--- config.mk ---
export PLATFORM = ihp-sg13g2
export DESIGN_NAME = match_event_counter
export DESIGN_NICKNAME = d
export VERILOG_FILES = /design/src/rtl/match_event_counter.sv
export SDC_FILE = /design/constraint.sdc
export NUM_CORES = 1
export LEC_CHECK = 0
export ABC_AREA = 1
export BUFFER_PORTS_ARGS = -buffer_cell sg13g2_buf_1
export CAP_MARGIN = 30
export CORE_MARGIN = 17
export CORE_UTILIZATION = 35
export DETAILED_ROUTE_END_ITERATION = 12
export HOLD_SLACK_MARGIN = 0.03
export PLACE_DENSITY_LB_ADDON = 0.15
export SETUP_SLACK_MARGIN = 0.15
export SYNTH_ARGS = -nofsm -noshare
export SYNTH_HDL_FRONTEND = slang
export SYNTH_SLANG_ARGS = --single-unit
--- constraint.sdc ---
create_clock -name clk -period 3.4 [get_ports clk]
set_clock_uncertainty 0.1 [all_clocks]
set_input_delay 0.34 -clock clk [delete_from_list [all_inputs] [get_ports clk]]
set_output_delay 0.34 -clock clk [all_outputs]
set_load 0.1 [all_outputs]
--- src/rtl/match_event_counter.sv ---
// -----------------------------------------------------------------------------
// match_event_counter
//
// Counts match events from a serial pattern detector over fixed windows of
// WIN_LEN clock cycles. A match event is a rising edge of det_in, so a level
// held high for several cycles counts once. Each completed window's count is
// offered to a telemetry sink over a valid/ready handshake. If a new result
// arrives while the previous one is still waiting, the new result is dropped
// and the sticky overrun flag is set.
//
// Parameters:
//   CNT_W    width of the event accumulator and of cnt_data
//   WIN_LEN  window length in clock cycles (2..65536)
//
// Ports:
//   clk        in   sole clock, rising edge
//   rst_n      in   asynchronous active-low reset
//   det_in     in   match output of the upstream detector (synchronous to clk)
//   en         in   counting enable; dropping it abandons the current window
//   clr        in   synchronous clear of the FSM, counters, result and overrun
//   cnt_valid  out  a window result is waiting on cnt_data
//   cnt_ready  in   sink accepts the result this cycle
//   cnt_data   out  event count of the most recently completed window
//   overrun    out  sticky: at least one window result was discarded
//
// Build option:
//   MATCH_EVENT_COUNTER_SAT_EN  when defined, the accumulator saturates at
//                               2**CNT_W-1; otherwise it wraps modulo 2**CNT_W.
// -----------------------------------------------------------------------------

module match_event_counter #(
    parameter int CNT_W   = 8,
    parameter int WIN_LEN = 256
) (
    input  logic             clk,
    input  logic             rst_n,
    input  logic             det_in,
    input  logic             en,
    input  logic             clr,
    output logic             cnt_valid,
    input  logic             cnt_ready,
    output logic [CNT_W-1:0] cnt_data,
    output logic             overrun
);

    localparam int               WIN_W    = $clog2(WIN_LEN);
    localparam logic [WIN_W-1:0] WIN_LAST = WIN_W'(WIN_LEN - 1);
    localparam logic [CNT_W-1:0] CNT_MAX  = '1;

    typedef enum logic {
        S_IDLE  = 1'b0,
        S_COUNT = 1'b1
    } state_e;

    // -------------------------------------------------------------------------
    // Declarations
    // -------------------------------------------------------------------------
    state_e             state_q, state_d;
    logic               det_q;
    logic [CNT_W-1:0]   acc_q, acc_d;
    logic [WIN_W-1:0]   win_cnt_q, win_cnt_d;
    logic               cnt_valid_q, cnt_valid_d;
    logic [CNT_W-1:0]   cnt_data_q, cnt_data_d;
    logic               overrun_q, overrun_d;

    logic               event_w;     // rising edge of det_in this cycle
    logic               count_act;   // this cycle is a counted window cycle
    logic               win_last;    // window counter sits on its last value
    logic               win_close;   // window completes at the end of this cycle
    logic [CNT_W-1:0]   acc_sum;     // accumulator including this cycle's event

    // -------------------------------------------------------------------------
    // Edge detector. det_q tracks det_in in every state and during clr so the
    // first cycle after an idle period still sees the true previous level.
    // -------------------------------------------------------------------------
    always_ff @(posedge clk or negedge rst_n) begin
        // NOTE: clocked state uses non-blocking assignments so every register
        // samples the pre-edge value of its neighbours, independent of
        // statement or process ordering.
        if (!rst_n) begin
            det_q <= 1'b0;
        end else begin
            det_q <= det_in;
        end
    end

    assign event_w = det_in & ~det_q;

    // -------------------------------------------------------------------------
    // Control FSM: state register
    // -------------------------------------------------------------------------
    always_ff @(posedge clk or negedge rst_n) begin
        if (!rst_n) begin
            state_q <= S_IDLE;
        end else begin
            state_q <= state_d;
        end
    end

    // -------------------------------------------------------------------------
    // Control FSM: next-state logic. clr overrides en in either state.
    // -------------------------------------------------------------------------
    always_comb begin
        // NOTE: every combinational output gets a default first so no path
        // through the block leaves it unassigned (which would infer a latch).
        state_d = state_q;
        if (clr) begin
            state_d = S_IDLE;
        end else begin
            unique case (state_q)
                S_IDLE:  if (en)  state_d = S_COUNT;
                S_COUNT: if (!en) state_d = S_IDLE;
                default: state_d = S_IDLE;
            endcase
        end
    end

    // -------------------------------------------------------------------------
    // Control FSM: outputs. A cycle is counted only in COUNT with en held and
    // no clr; the IDLE->COUNT transition cycle is therefore never counted, and
    // a close coinciding with clr or with en falling produces no result.
    // -------------------------------------------------------------------------
    always_comb begin
        count_act = 1'b0;
        if (state_q == S_COUNT && en && !clr) begin
            count_act = 1'b1;
        end
        win_last  = (win_cnt_q == WIN_LAST);
        win_close = count_act && win_last;
    end

    // -------------------------------------------------------------------------
    // Accumulator increment, including an event on the current cycle so that
    // an event on the last window cycle lands in that window's result.
    // -------------------------------------------------------------------------
    always_comb begin
        acc_sum = acc_q;
`ifdef MATCH_EVENT_COUNTER_SAT_EN
        if (event_w && (acc_q != CNT_MAX)) begin
            acc_sum = acc_q + CNT_W'(1);
        end
`else
        if (event_w) begin
            acc_sum = acc_q + CNT_W'(1);
        end
`endif
    end

    // -------------------------------------------------------------------------
    // Window counter and accumulator. Outside a counted mid-window cycle both
    // return to zero: that single rule covers IDLE, an en-drop abort, clr and
    // the start of the next back-to-back window after a close.
    // -------------------------------------------------------------------------
    always_comb begin
        acc_d     = '0;
        win_cnt_d = '0;
        if (count_act && !win_last) begin
            acc_d     = acc_sum;
            win_cnt_d = win_cnt_q + WIN_W'(1);
        end
    end

    always_ff @(posedge clk or negedge rst_n) begin
        if (!rst_n) begin
            acc_q     <= '0;
            win_cnt_q <= '0;
        end else begin
            acc_q     <= acc_d;
            win_cnt_q <= win_cnt_d;
        end
    end

    // -------------------------------------------------------------------------
    // Result register and handshake.
    //   - A transfer (valid & ready) empties the slot unless a new result is
    //     loaded on the same edge.
    //   - A closing window loads when the slot is empty or being emptied this
    //     cycle; otherwise the new result is dropped and overrun is set, so
    //     cnt_data stays stable while the sink stalls.
    // -------------------------------------------------------------------------
    always_comb begin
        cnt_valid_d = cnt_valid_q;
        cnt_data_d  = cnt_data_q;
        overrun_d   = overrun_q;
        if (clr) begin
            cnt_valid_d = 1'b0;
            cnt_data_d  = '0;
            overrun_d   = 1'b0;
        end else begin
            if (cnt_valid_q && cnt_ready) begin
                cnt_valid_d = 1'b0;
            end
            if (win_close) begin
                if (!cnt_valid_q || cnt_ready) begin
                    cnt_valid_d = 1'b1;
                    cnt_data_d  = acc_sum;
                end else begin
                    overrun_d   = 1'b1;
                end
            end
        end
    end

    always_ff @(posedge clk or negedge rst_n) begin
        if (!rst_n) begin
            cnt_valid_q <= 1'b0;
            cnt_data_q  <= '0;
            overrun_q   <= 1'b0;
        end else begin
            cnt_valid_q <= cnt_valid_d;
            cnt_data_q  <= cnt_data_d;
            overrun_q   <= overrun_d;
        end
    end

    assign cnt_valid = cnt_valid_q;
    assign cnt_data  = cnt_data_q;
    assign overrun   = overrun_q;

endmodule

==> flow_summary_export.csv, run 1 <==
group,metric,value,unit
status,run_status,"finished clean",
global_route,grt_overflow,0,
drt,initialDrtViolationCount,10,
sta,hold_viol,0,
drt,metal3_length,1430,µm
power_and_ir_drop,p_seq_frac,0.773,
flow_run,drv_cap,0,
sta,hold_ws,149,ps
clock_network,tritoncts.num_buffers,5,
drt,wl_per_cell,19.2,µm
final_layout,final_core_util,0.405,
placement,routabilityCongestion,0.460,
floorplan,coreArea,5950,µm²
clock_network,post_cts_resized,0,
logic_synthesis,synth_ff_type,"dfrbpq_1",
clock_network,clk_latency,190,ps
power_and_ir_drop,p_clk_frac,0.209,
setup_path,crit_type,"flop to flop",
placement,dpl.cell_count,150,
drt,wl,2980,µm
final_layout,layout.nets,163,
floorplan,initial_utilization,0.370,
drt,drc_errors,0,
clock_network,cts_root_buffer,"buf_4",
sta,setup_viol,0,
setup_path,crit_chain,"nand3_1 > nor3_2 > nand4_1 > nor3_2 > buf_1 > nor2_2 > nand2_1 > nand2_1",
logic_synthesis,synth_area_leaders,"dfrbpq_1 (62%), nand2_1 (10%), nor2b_1 (4.5%)",
logic_synthesis,syn_inst,131,
global_route,antenna_found_initial,0,
logic_synthesis,synthesis.nets,137,
logic_synthesis,synth_seq_cells,28,
placement,postPlaceCellArea,2340,µm²
floorplan,num_rows,20,
setup_path,critPathArrivalTime,1420,ps
floorplan,die-area,12800,µm²
sta,worstMarginPinSlew,425,ps
setup_path,cp_slowest_stage_delay,220,ps
power_and_ir_drop,ir_drop,1.34,mV
final_layout,fin_area,2410,µm²
clock_network,cts_hold_buf,0,
final_layout,fillers,378,
setup_path,crit_required,3380,ps
floorplan,die_x,113,µm
setup_path,end_kind,"flop",
final_layout,final_cells,155,
logic_synthesis,synth_cell_types,15,
logic_synthesis,yosys.area.top_type_share,0.623,
sta,period_share,0.423,
drt,wl_metal4,27,µm
clock_network,cts_setup_buffers,0,
drt,vias,842,
final_layout,syn_to_final_growth,9.56,%
drt,metal2_length,1520,µm
clock_network,clock_sinks,28,
global_route,grt_usage,0.0359,
power_and_ir_drop,p_switching,73.9,µW
worst_hold_path,hp-class,"primary input to flop",
drt,dr.pass1.iters,4,
setup_path,cp_slowest_cell,"dfrbpq_1",
final_layout,drive_above_1_share,0.0581,
floorplan,taps,0,
clock_network,cts_max_level,2,
placement,dp.final_hpwl,2350,µm
final_layout,antenna_cells,0,
logic_synthesis,netlist_area,2200,µm²
global_route,grt_start_max_net_pins,9,
placement,portBuffers,15,
power_and_ir_drop,combPwrFrac,0.018,
drt,postRouteAntennaNets,0,
global_route,grt_pass1_vias,871,
logic_synthesis,synth_top_area_cell,"dfrbpq_1",
global_route,grt_first_pass_wirelength,5030,µm
sta,slew_violations,0,
setup_path,cp_max_fo,7,
floorplan,io_pins,16,
logic_synthesis,ys_seq_area_frac,0.623,
sta,relSlewSlack,0.831,
sta,drv_fanout,0,
clock_network,clkTransAtPathRegs,50,ps
setup_path,critPathLaunchType,"flop",
power_and_ir_drop,p_int,502,µW
logic_synthesis,synth_common_cells,"nand2_1 (31), dfrbpq_1 (28), inv_1 (18), nor2_1 (12), nor2b_1 (11)",
logic_synthesis,syn_area_per_cell,16.8,µm²
drt,vias_per_cell,5.43,
sta,max_freq,0.695,GHz
sta,fin_crit,1440,ps
sta,finalSetupTns,0,ps
power_and_ir_drop,static-leakage-power,0.227,µW
sta,rsz0062_at_grt,"false",
clock_network,cts_tree,"done",
logic_synthesis,yosysWarnings,1,
power_and_ir_drop,power_density,239,nW/µm²
logic_synthesis,synth_most_common_cell,"nand2_1",
floorplan,die_y,113,µm
clock_network,clock_path_buffers,2,
power_and_ir_drop,sw_frac_of_total,0.128,
drt,top_layer,"Metal4",
==> layer usage <==
metal   vias to the layer above  global-route usage
Metal4                        0                   0
Metal5                        -                   0
Metal1                      480                   -
Metal2                      355              0.0811
Metal3                        7              0.0642
==> final timing paths <==
kind	end	cells after the start	slack (ps)	from
setup / recovery	cnt_data[0]	8	1960	win_cnt_q[0]
hold reg to reg	cnt_data[1]	2	190	cnt_data[1]
min in group asynchronous	state_q	1	360	rst_n
hold / removal	det_q	1	150	det_in
max in group asynchronous	det_q	2	2550	rst_n
setup reg to reg	cnt_data[0]	8	1960	win_cnt_q[0]
==> through the flow <==
step / setup slack (ps) / total power, µW
after floorplan: 2060 / 455
after global placement: 1880 / 462
after detailed placement: 1840 / 462
after CTS: 1930 / 582
after global routing: 1760 / 595
final: 1960 / 576
==> critical path: cells and delay by family (launching register included) <==
kind / cells / cell delay (ps)
DFF: 1 / 220
and+or+nand+nor: 7 / 830
buffers and inverters: 1 / 180
==> sequential cells by signal, indices dropped and copies added, names as in the netlist <==
signal and cells:
cnt_data 8, win_cnt_q 8, det_q 1, acc_q 8, cnt_valid 1, state_q 1, overrun 1
==> layout by cell type (no fill, tap or decap) <==
master	synthesis	final
nand2_1	31	31
dfrbpq_1	28	28
buf_1	1	20
inv_1	18	18
nor2_1	12	12
nor2b_1	11	11
nand3_1	8	8
nor3_1	8	8
a21oi_1	5	5
buf_4	0	5
nor3_2	3	3
xnor2_1	2	2
nand4_1	1	1
xor2_1	1	1
o21ai_1	1	1
nor2_2	1	1
==> cells by family after synthesis <==
kind of cell / synth area share
and+or+nand+nor: 0.285
DFF: 0.623
buffers and inverters: 0.0478
AOI/OAI and AO/OA: 0.0247
xor gates and xnor gates: 0.0198
==> final cells by class <==
class | count | area (µm²) | area share
Multi-Input combinational cell | 84 | 726 | 0.301
Timing Repair Buffer | 20 | 145 | 0.0602
Clock buffer | 5 | 72.6 | 0.0301
Inverter | 18 | 98.0 | 0.0406
Sequential cell | 28 | 1370 | 0.568
==> power groups by stage <==
stage / sequential (µW) / combinational [µW] / clock, µW
5_1_grt: 444 / 12.0 / 138
3_5_place_dp: 451 / 10.8 / 0
4_1_cts: 445 / 10.9 / 127
6_report: 445 / 10.5 / 120
2_1_floorplan: 452 / 3.20 / 0
3_3_place_gp: 451 / 10.5 / 0
Note: power is estimated with default switching activity, not from simulation.
==> run 2, diff against run 1 <==
==> constraint.sdc (replaced) <==
create_clock -name clk -period 1.17 [get_ports clk]
set_clock_uncertainty 0.1 [all_clocks]
set_input_delay 0.117 -clock clk [delete_from_list [all_inputs] [get_ports clk]]
set_output_delay 0.117 -clock clk [all_outputs]
set_load 0.1 [all_outputs]
==> run 2 against run 1 <==
Net effect: the flow now finishes with violations (negative setup slack); non-clock buffer count is 33 higher; hold slack worse by 97 ps; utilization is 8.3 points higher; setup slack got worse by 2000 ps; register-to-register slack lost 2000 ps; first-iteration DRC count increased to 6.4 times the previous value; critical path depth stayed put; cell count is 23% higher; clock power grew to 3.2 times the previous value; die area stayed put; highest routed layer unchanged.
==> flow_summary_export.csv, run 2 (synthesized netlist as in run 1, its figures left out) <==
group,metric,value,unit
floorplan,taps,0,
sta,rsz0062_at_grt,"true",
sta,slew_violations,0,
clock_network,clock_sinks,28,
global_route,grt_use_metal2,0.101,
placement,dp.final_hpwl,2600,µm
sta,drv_fanout,0,
drt,wl_per_cell,20.7,µm
global_route,grt_overflow,0,
setup_path,worst-path-buf-inv,2,
setup_path,cp_max_fo,3,
sta,max_freq,0.805,GHz
global_route,grt_busiest_layer,"Metal2",
final_layout,final_common_cell,"buf_1",
drt,initialDrtViolationCount,64,
global_route,grt_start_max_net_pins,9,
drt,drc_errors,0,
floorplan,initial_utilization,0.370,
sta,period_share,1.06,
drt,vias_per_cell,5.42,
floorplan,die-area,12800,µm²
global_route,grt_usage,0.0422,
power_and_ir_drop,p_clk_frac,0.224,
clock_network,clkTransAtPathRegs,50,ps
global_route,antenna_found_initial,0,
floorplan,coreArea,5950,µm²
setup_path,critPathLaunchType,"flop",
power_and_ir_drop,sw_frac_of_total,0.137,
drt,dr.pass1.iters,4,
power_and_ir_drop,power_density,593,nW/µm²
sta,hold_viol,0,
placement,portBuffers,15,
final_layout,final_cells,190,
setup_path,cp_top_family,"simple AND/OR/NAND/NOR gates",
floorplan,io_pins,16,
final_layout,layout_common_cells,"buf_1 (32), dfrbpq_1 (26), nand2_1 (25)",
drt,wl,3930,µm
status,run_status,"finished with violations",
setup_path,crit_required,1140,ps
clock_network,clock_path_buffers,2,
global_route,grt_first_pass_wirelength,5920,µm
power_and_ir_drop,ir_drop,2.42,mV
power_and_ir_drop,p_seq_frac,0.750,
setup_path,cp_slowest_stage_delay,190,ps
sta,fin_crit,1240,ps
global_route,grt_pass1_vias,1021,
power_and_ir_drop,p_int,1490,µW
placement,postPlaceCellArea,2500,µm²
setup_path,end_kind,"flop",
setup_path,cp_slowest_cell,"dfrbpq_1",
floorplan,num_rows,20,
final_layout,fin_area,2910,µm²
clock_network,tritoncts.num_buffers,5,
final_layout,drive_above_1_share,0.311,
final_layout,fillers,355,
clock_network,cts_root_buffer,"buf_4",
sta,setup_ws,-72.8,ps
sta,setup_viol,15,
power_and_ir_drop,p_switching,236,µW
flow_run,drv_cap,0,
setup_path,critPathArrivalTime,1220,ps
floorplan,die_x,113,µm
placement,routabilityCongestion,0.473,
clock_network,cts_tree,"done",
clock_network,clk_latency,200,ps
clock_network,cts_max_level,2,
final_layout,layout.nets,196,
sta,relSlewSlack,0.913,
setup_path,crit_chain,"nand3_1 > nor3_2 > buf_1 > buf_2 > nand2_2 > nor3_2 > nand3_1 > a21oi_1",
drt,vias,1029,
power_and_ir_drop,finalPower,1720,µW
final_layout,final_core_util,0.488,
power_and_ir_drop,static-leakage-power,0.203,µW
status,violations,"negative setup slack",
global_route,grt.metal3_usage,0.0714,
placement,dpl.cell_count,163,
power_and_ir_drop,combPwrFrac,0.027,
floorplan,die_y,113,µm
drt,postRouteAntennaNets,0,
sta,worstMarginPinSlew,217,ps
final_layout,syn_to_final_growth,32.0,%
worst_hold_path,hp-class,"primary input to flop",
final_layout,antenna_cells,0,
setup_path,crit_type,"flop to flop",
global_route,metal4_usage,0,
[run 2: changes by cell type in the layout (fill, tap and decap cells not counted), moves of 3 or more]
cell	change
buf_1	+12
nor3_2	+7
nor2_2	+6
nor2_1	-6
buf_2	+17
nor2b_1	-3
inv_1	-3
nor2b_2	+3
nor3_1	-7
nand2_2	+6
buf_8	+4
nand2_1	-6
inv_2	+3
[run 2: final cells by class]
class	instances	area, µm²	area share
flip-flops and latches	28	1380	0.473
repair buffers	53	499	0.172
multi-input cells	84	842	0.290
inverters	18	103	0.0356
clock buffers	7	87.1	0.0300
[run 2: worst paths after layout]
| path | start | end | slack (ps) | depth (start not counted) |
|---|---|---|---|---|
| hold / removal | cnt_ready | cnt_valid | 50 | 4 |
| setup reg to reg | win_cnt_q[2] | overrun | -70 | 8 |
| setup / recovery | win_cnt_q[2] | overrun | -70 | 8 |
| min in group asynchronous | rst_n | acc_q[5] | 90 | 1 |
| hold reg to reg | cnt_data[1] | cnt_data[1] | 190 | 2 |
| max in group asynchronous | rst_n | cnt_data[6] | 600 | 2 |
[run 2: timing repair]
action                     CTS  global route
gates resized for setup     11            22
hold endpoints to repair     2             0
hold buffers                 2             0
gates cloned                 0             0
setup endpoints to repair   26            26
pin swaps                    4             9
setup buffers                9             9
[run 2: per-layer routing]
layer / vias to the layer above / wire [µm]
Metal4: 0 / 61
Metal5: - / 0
Metal2: 460 / 2230
Metal3: 17 / 1640
Metal1: 552 / -
[run 2: tightest hold or removal path, stage by stage]
cell	delay, ps
buf_1	50
inv_1	30
nand2_1	50
a21oi_1	70
[run 2: power by group through the flow]
stage | clock [µW] | combinational [µW] | sequential [µW]
after global placement | 0 | 39.0 | 1310
after floorplan | 0 | 9.55 | 1310
after CTS | 394 | 46.3 | 1290
after global routing | 429 | 51.5 | 1290
final | 386 | 46.2 | 1290
after detailed placement | 0 | 39.7 | 1310
[run 2: metrics by stage]
step / setup TNS, ps / worst slack [ps] / hold slack [ps]
floorplan: -354 / -50.5 / 49.2
global placement: -240 / -36.7 / 129
detailed placement: -188 / -35.4 / 132
CTS: -245 / -41.4 / 46.7
global route: -2510 / -194 / 54.3
finish: -708 / -72.8 / 52.4
==> run 3, diff against run 2 <==
--- a/config.mk
+++ b/config.mk
@@ -12,7 +12,7 @@
 export CORE_UTILIZATION = 35
 export DETAILED_ROUTE_END_ITERATION = 12
 export HOLD_SLACK_MARGIN = 0.03
-export PLACE_DENSITY_LB_ADDON = 0.15
+export PLACE_DENSITY_LB_ADDON = 0.05
 export SETUP_SLACK_MARGIN = 0.15
 export SYNTH_ARGS = -nofsm -noshare
 export SYNTH_HDL_FRONTEND = slang
==> run 3 against run 2 <==
Net effect: the flow still finishes with violations (negative setup slack); final area fell by 1.7%; critical path depth did not move; clock-buffer cell count did not move; cell count fell by 2.1%; via count fell by 6.5%; global-route usage rose by 0.074 points; die area did not move; clock power fell by 2%; sequential power barely moved; non-clock buffer count fell by 4; routed wire length fell by 5.3%; critical path type unchanged; largest power group unchanged.
==> flow_summary_export.csv, run 3 (synthesized netlist as in run 1, its figures left out) <==
group,metric,value,unit
drt,drc_errors,0,
power_and_ir_drop,p_seq_frac,0.752,
sta,setup_viol,8,
power_and_ir_drop,static-leakage-power,0.203,µW
worst_hold_path,hold_depth,4,
floorplan,io_pins,16,
sta,period_share,1.03,
setup_path,rrSetupSlack,-30,ps
setup_path,ff2ff_path_depth,8,
setup_path,end_kind,"flop",
drt,vias_per_cell,5.17,
clock_network,clk_latency,200,ps
sta,setup_ws,-33.2,ps
placement,postPlaceCellArea,2500,µm²
power_and_ir_drop,p_clk_frac,0.220,
clock_network,cts_tree,"done",
final_layout,layout.nets,192,
global_route,grt_overflow,0,
power_and_ir_drop,p_int,1490,µW
floorplan,taps,0,
sta,rsz0062_at_grt,"true",
floorplan,die_y,113,µm
sta,worstMarginPinSlew,221,ps
drt,wl,3720,µm
final_layout,drive_above_1_share,0.296,
floorplan,coreArea,5950,µm²
clock_network,clock_sinks,28,
final_layout,final_cells,186,
floorplan,num_rows,20,
global_route,grt_first_pass_wirelength,5980,µm
placement,routabilityCongestion,0.465,
power_and_ir_drop,combPwrFrac,0.029,
flow_run,drv_cap,0,
sta,slew_violations,0,
worst_hold_path,hp-class,"primary input to flop",
drt,postRouteAntennaNets,0,
power_and_ir_drop,p_switching,229,µW
setup_path,crit_type,"flop to flop",
clock_network,clock_path_buffers,2,
drt,wl_per_cell,20.0,µm
clock_network,cts_max_level,2,
power_and_ir_drop,sw_frac_of_total,0.133,
global_route,grt_usage,0.0429,
sta,relSlewSlack,0.912,
setup_path,critPathArrivalTime,1190,ps
clock_network,tritoncts.num_buffers,5,
setup_path,cp_max_fo,7,
placement,dpl.cell_count,163,
setup_path,timing.rr.start,"win_cnt_q[2]",
placement,dp.final_hpwl,2680,µm
status,run_status,"finished with violations",
final_layout,final_common_cell,"buf_1",
sta,finalSetupTns,-196,ps
sta,hold_ws,55.6,ps
floorplan,die-area,12800,µm²
setup_path,critPathLaunchType,"flop",
drt,initialDrtViolationCount,28,
global_route,antenna_found_initial,0,
status,violations,"negative setup slack",
final_layout,antenna_cells,0,
sta,drv_fanout,0,
final_layout,syn_to_final_growth,29.7,%
setup_path,crit_required,1150,ps
drt,vias,962,
worst_hold_path,min-delay-start,"cnt_ready",
setup_path,r2r-end,"cnt_data[5]",
power_and_ir_drop,ir_drop,4.11,mV
worst_hold_path,min_to,"cnt_valid",
floorplan,die_x,113,µm
clock_network,cts_root_buffer,"buf_4",
global_route,grt_start_max_net_pins,9,
sta,fin_crit,1200,ps
final_layout,fin_area,2860,µm²
floorplan,initial_utilization,0.370,
sta,hold_viol,0,
placement,portBuffers,15,
clock_network,clkTransAtPathRegs,50,ps
global_route,grt_pass1_vias,1078,
power_and_ir_drop,power_density,603,nW/µm²
drt,dr.pass1.iters,4,
final_layout,layout_common_cells,"buf_1 (28), nand2_1 (26), dfrbpq_1 (26)",
sta,max_freq,0.831,GHz
final_layout,final_core_util,0.480,
## run 3: worst max path at each step
stage / from / slack (ps) / cells past startpoint / end
CTS: win_cnt_q[2] / -30 / 8 / cnt_data[3]
detailed placement: win_cnt_q[2] / -30 / 7 / cnt_data[3]
finish: win_cnt_q[2] / -30 / 8 / cnt_data[5]
global placement: win_cnt_q[2] / -5 / 7 / cnt_data[3]
floorplan: win_cnt_q[0] / -50 / 7 / cnt_data[0]
global route: win_cnt_q[2] / -140 / 8 / cnt_data[5]
## run 3: cell type report
type / instances / area, µm²
Clock buffer: 7 / 87.1
Multi-Input combinational cell: 84 / 818
Inverter: 18 / 105
Fill cell: 369 / 3100
Timing Repair Buffer: 49 / 470
Sequential cell: 28 / 1380
## run 3: critical path, cell delays in order, from the launching register on
cell	delay (ps)
dfrbpq_1	190
nand3_1	120
nor3_2	100
nand4_1	110
buf_2	110
nor3_2	110
buf_2	150
nand2_1	60
nand2_1	40
## run 3: routing by layer
layer / wire (µm) / GRT usage / up-vias
Metal4: 7 / 0 / 0
Metal3: 1800 / 0.0777 / 2
Metal2: 1910 / 0.0958 / 416
Metal5: 0 / 0 / -
Metal1: - / - / 544
## run 3: power by group through the flow
stage / Sequential (µW) / Combinational, µW / Clock [µW]
after floorplan: 1310 / 9.55 / 0
final: 1290 / 49.8 / 378
after global placement: 1310 / 41.7 / 0
after CTS: 1290 / 47.8 / 394
after detailed placement: 1310 / 41.9 / 0
after global routing: 1290 / 55.1 / 432
## run 3: timing repair
item                                    CTS  global route
endpoints found under the setup margin   25            26
setup buffers                             6             8
resized for setup                        15            14
pin swaps                                 2             3
gates cloned                              0             0
hold buffers                              1             1
endpoints found under the hold margin     2             1
## run 3: stage by stage
stage | power [µW] | setup WS (ps)
4_1_cts | 1730 | -34.0
2_1_floorplan | 1320 | -50.5
5_1_grt | 1780 | -139
3_5_place_dp | 1350 | -26.3
3_3_place_gp | 1350 | -4.89
6_report | 1720 | -33.2
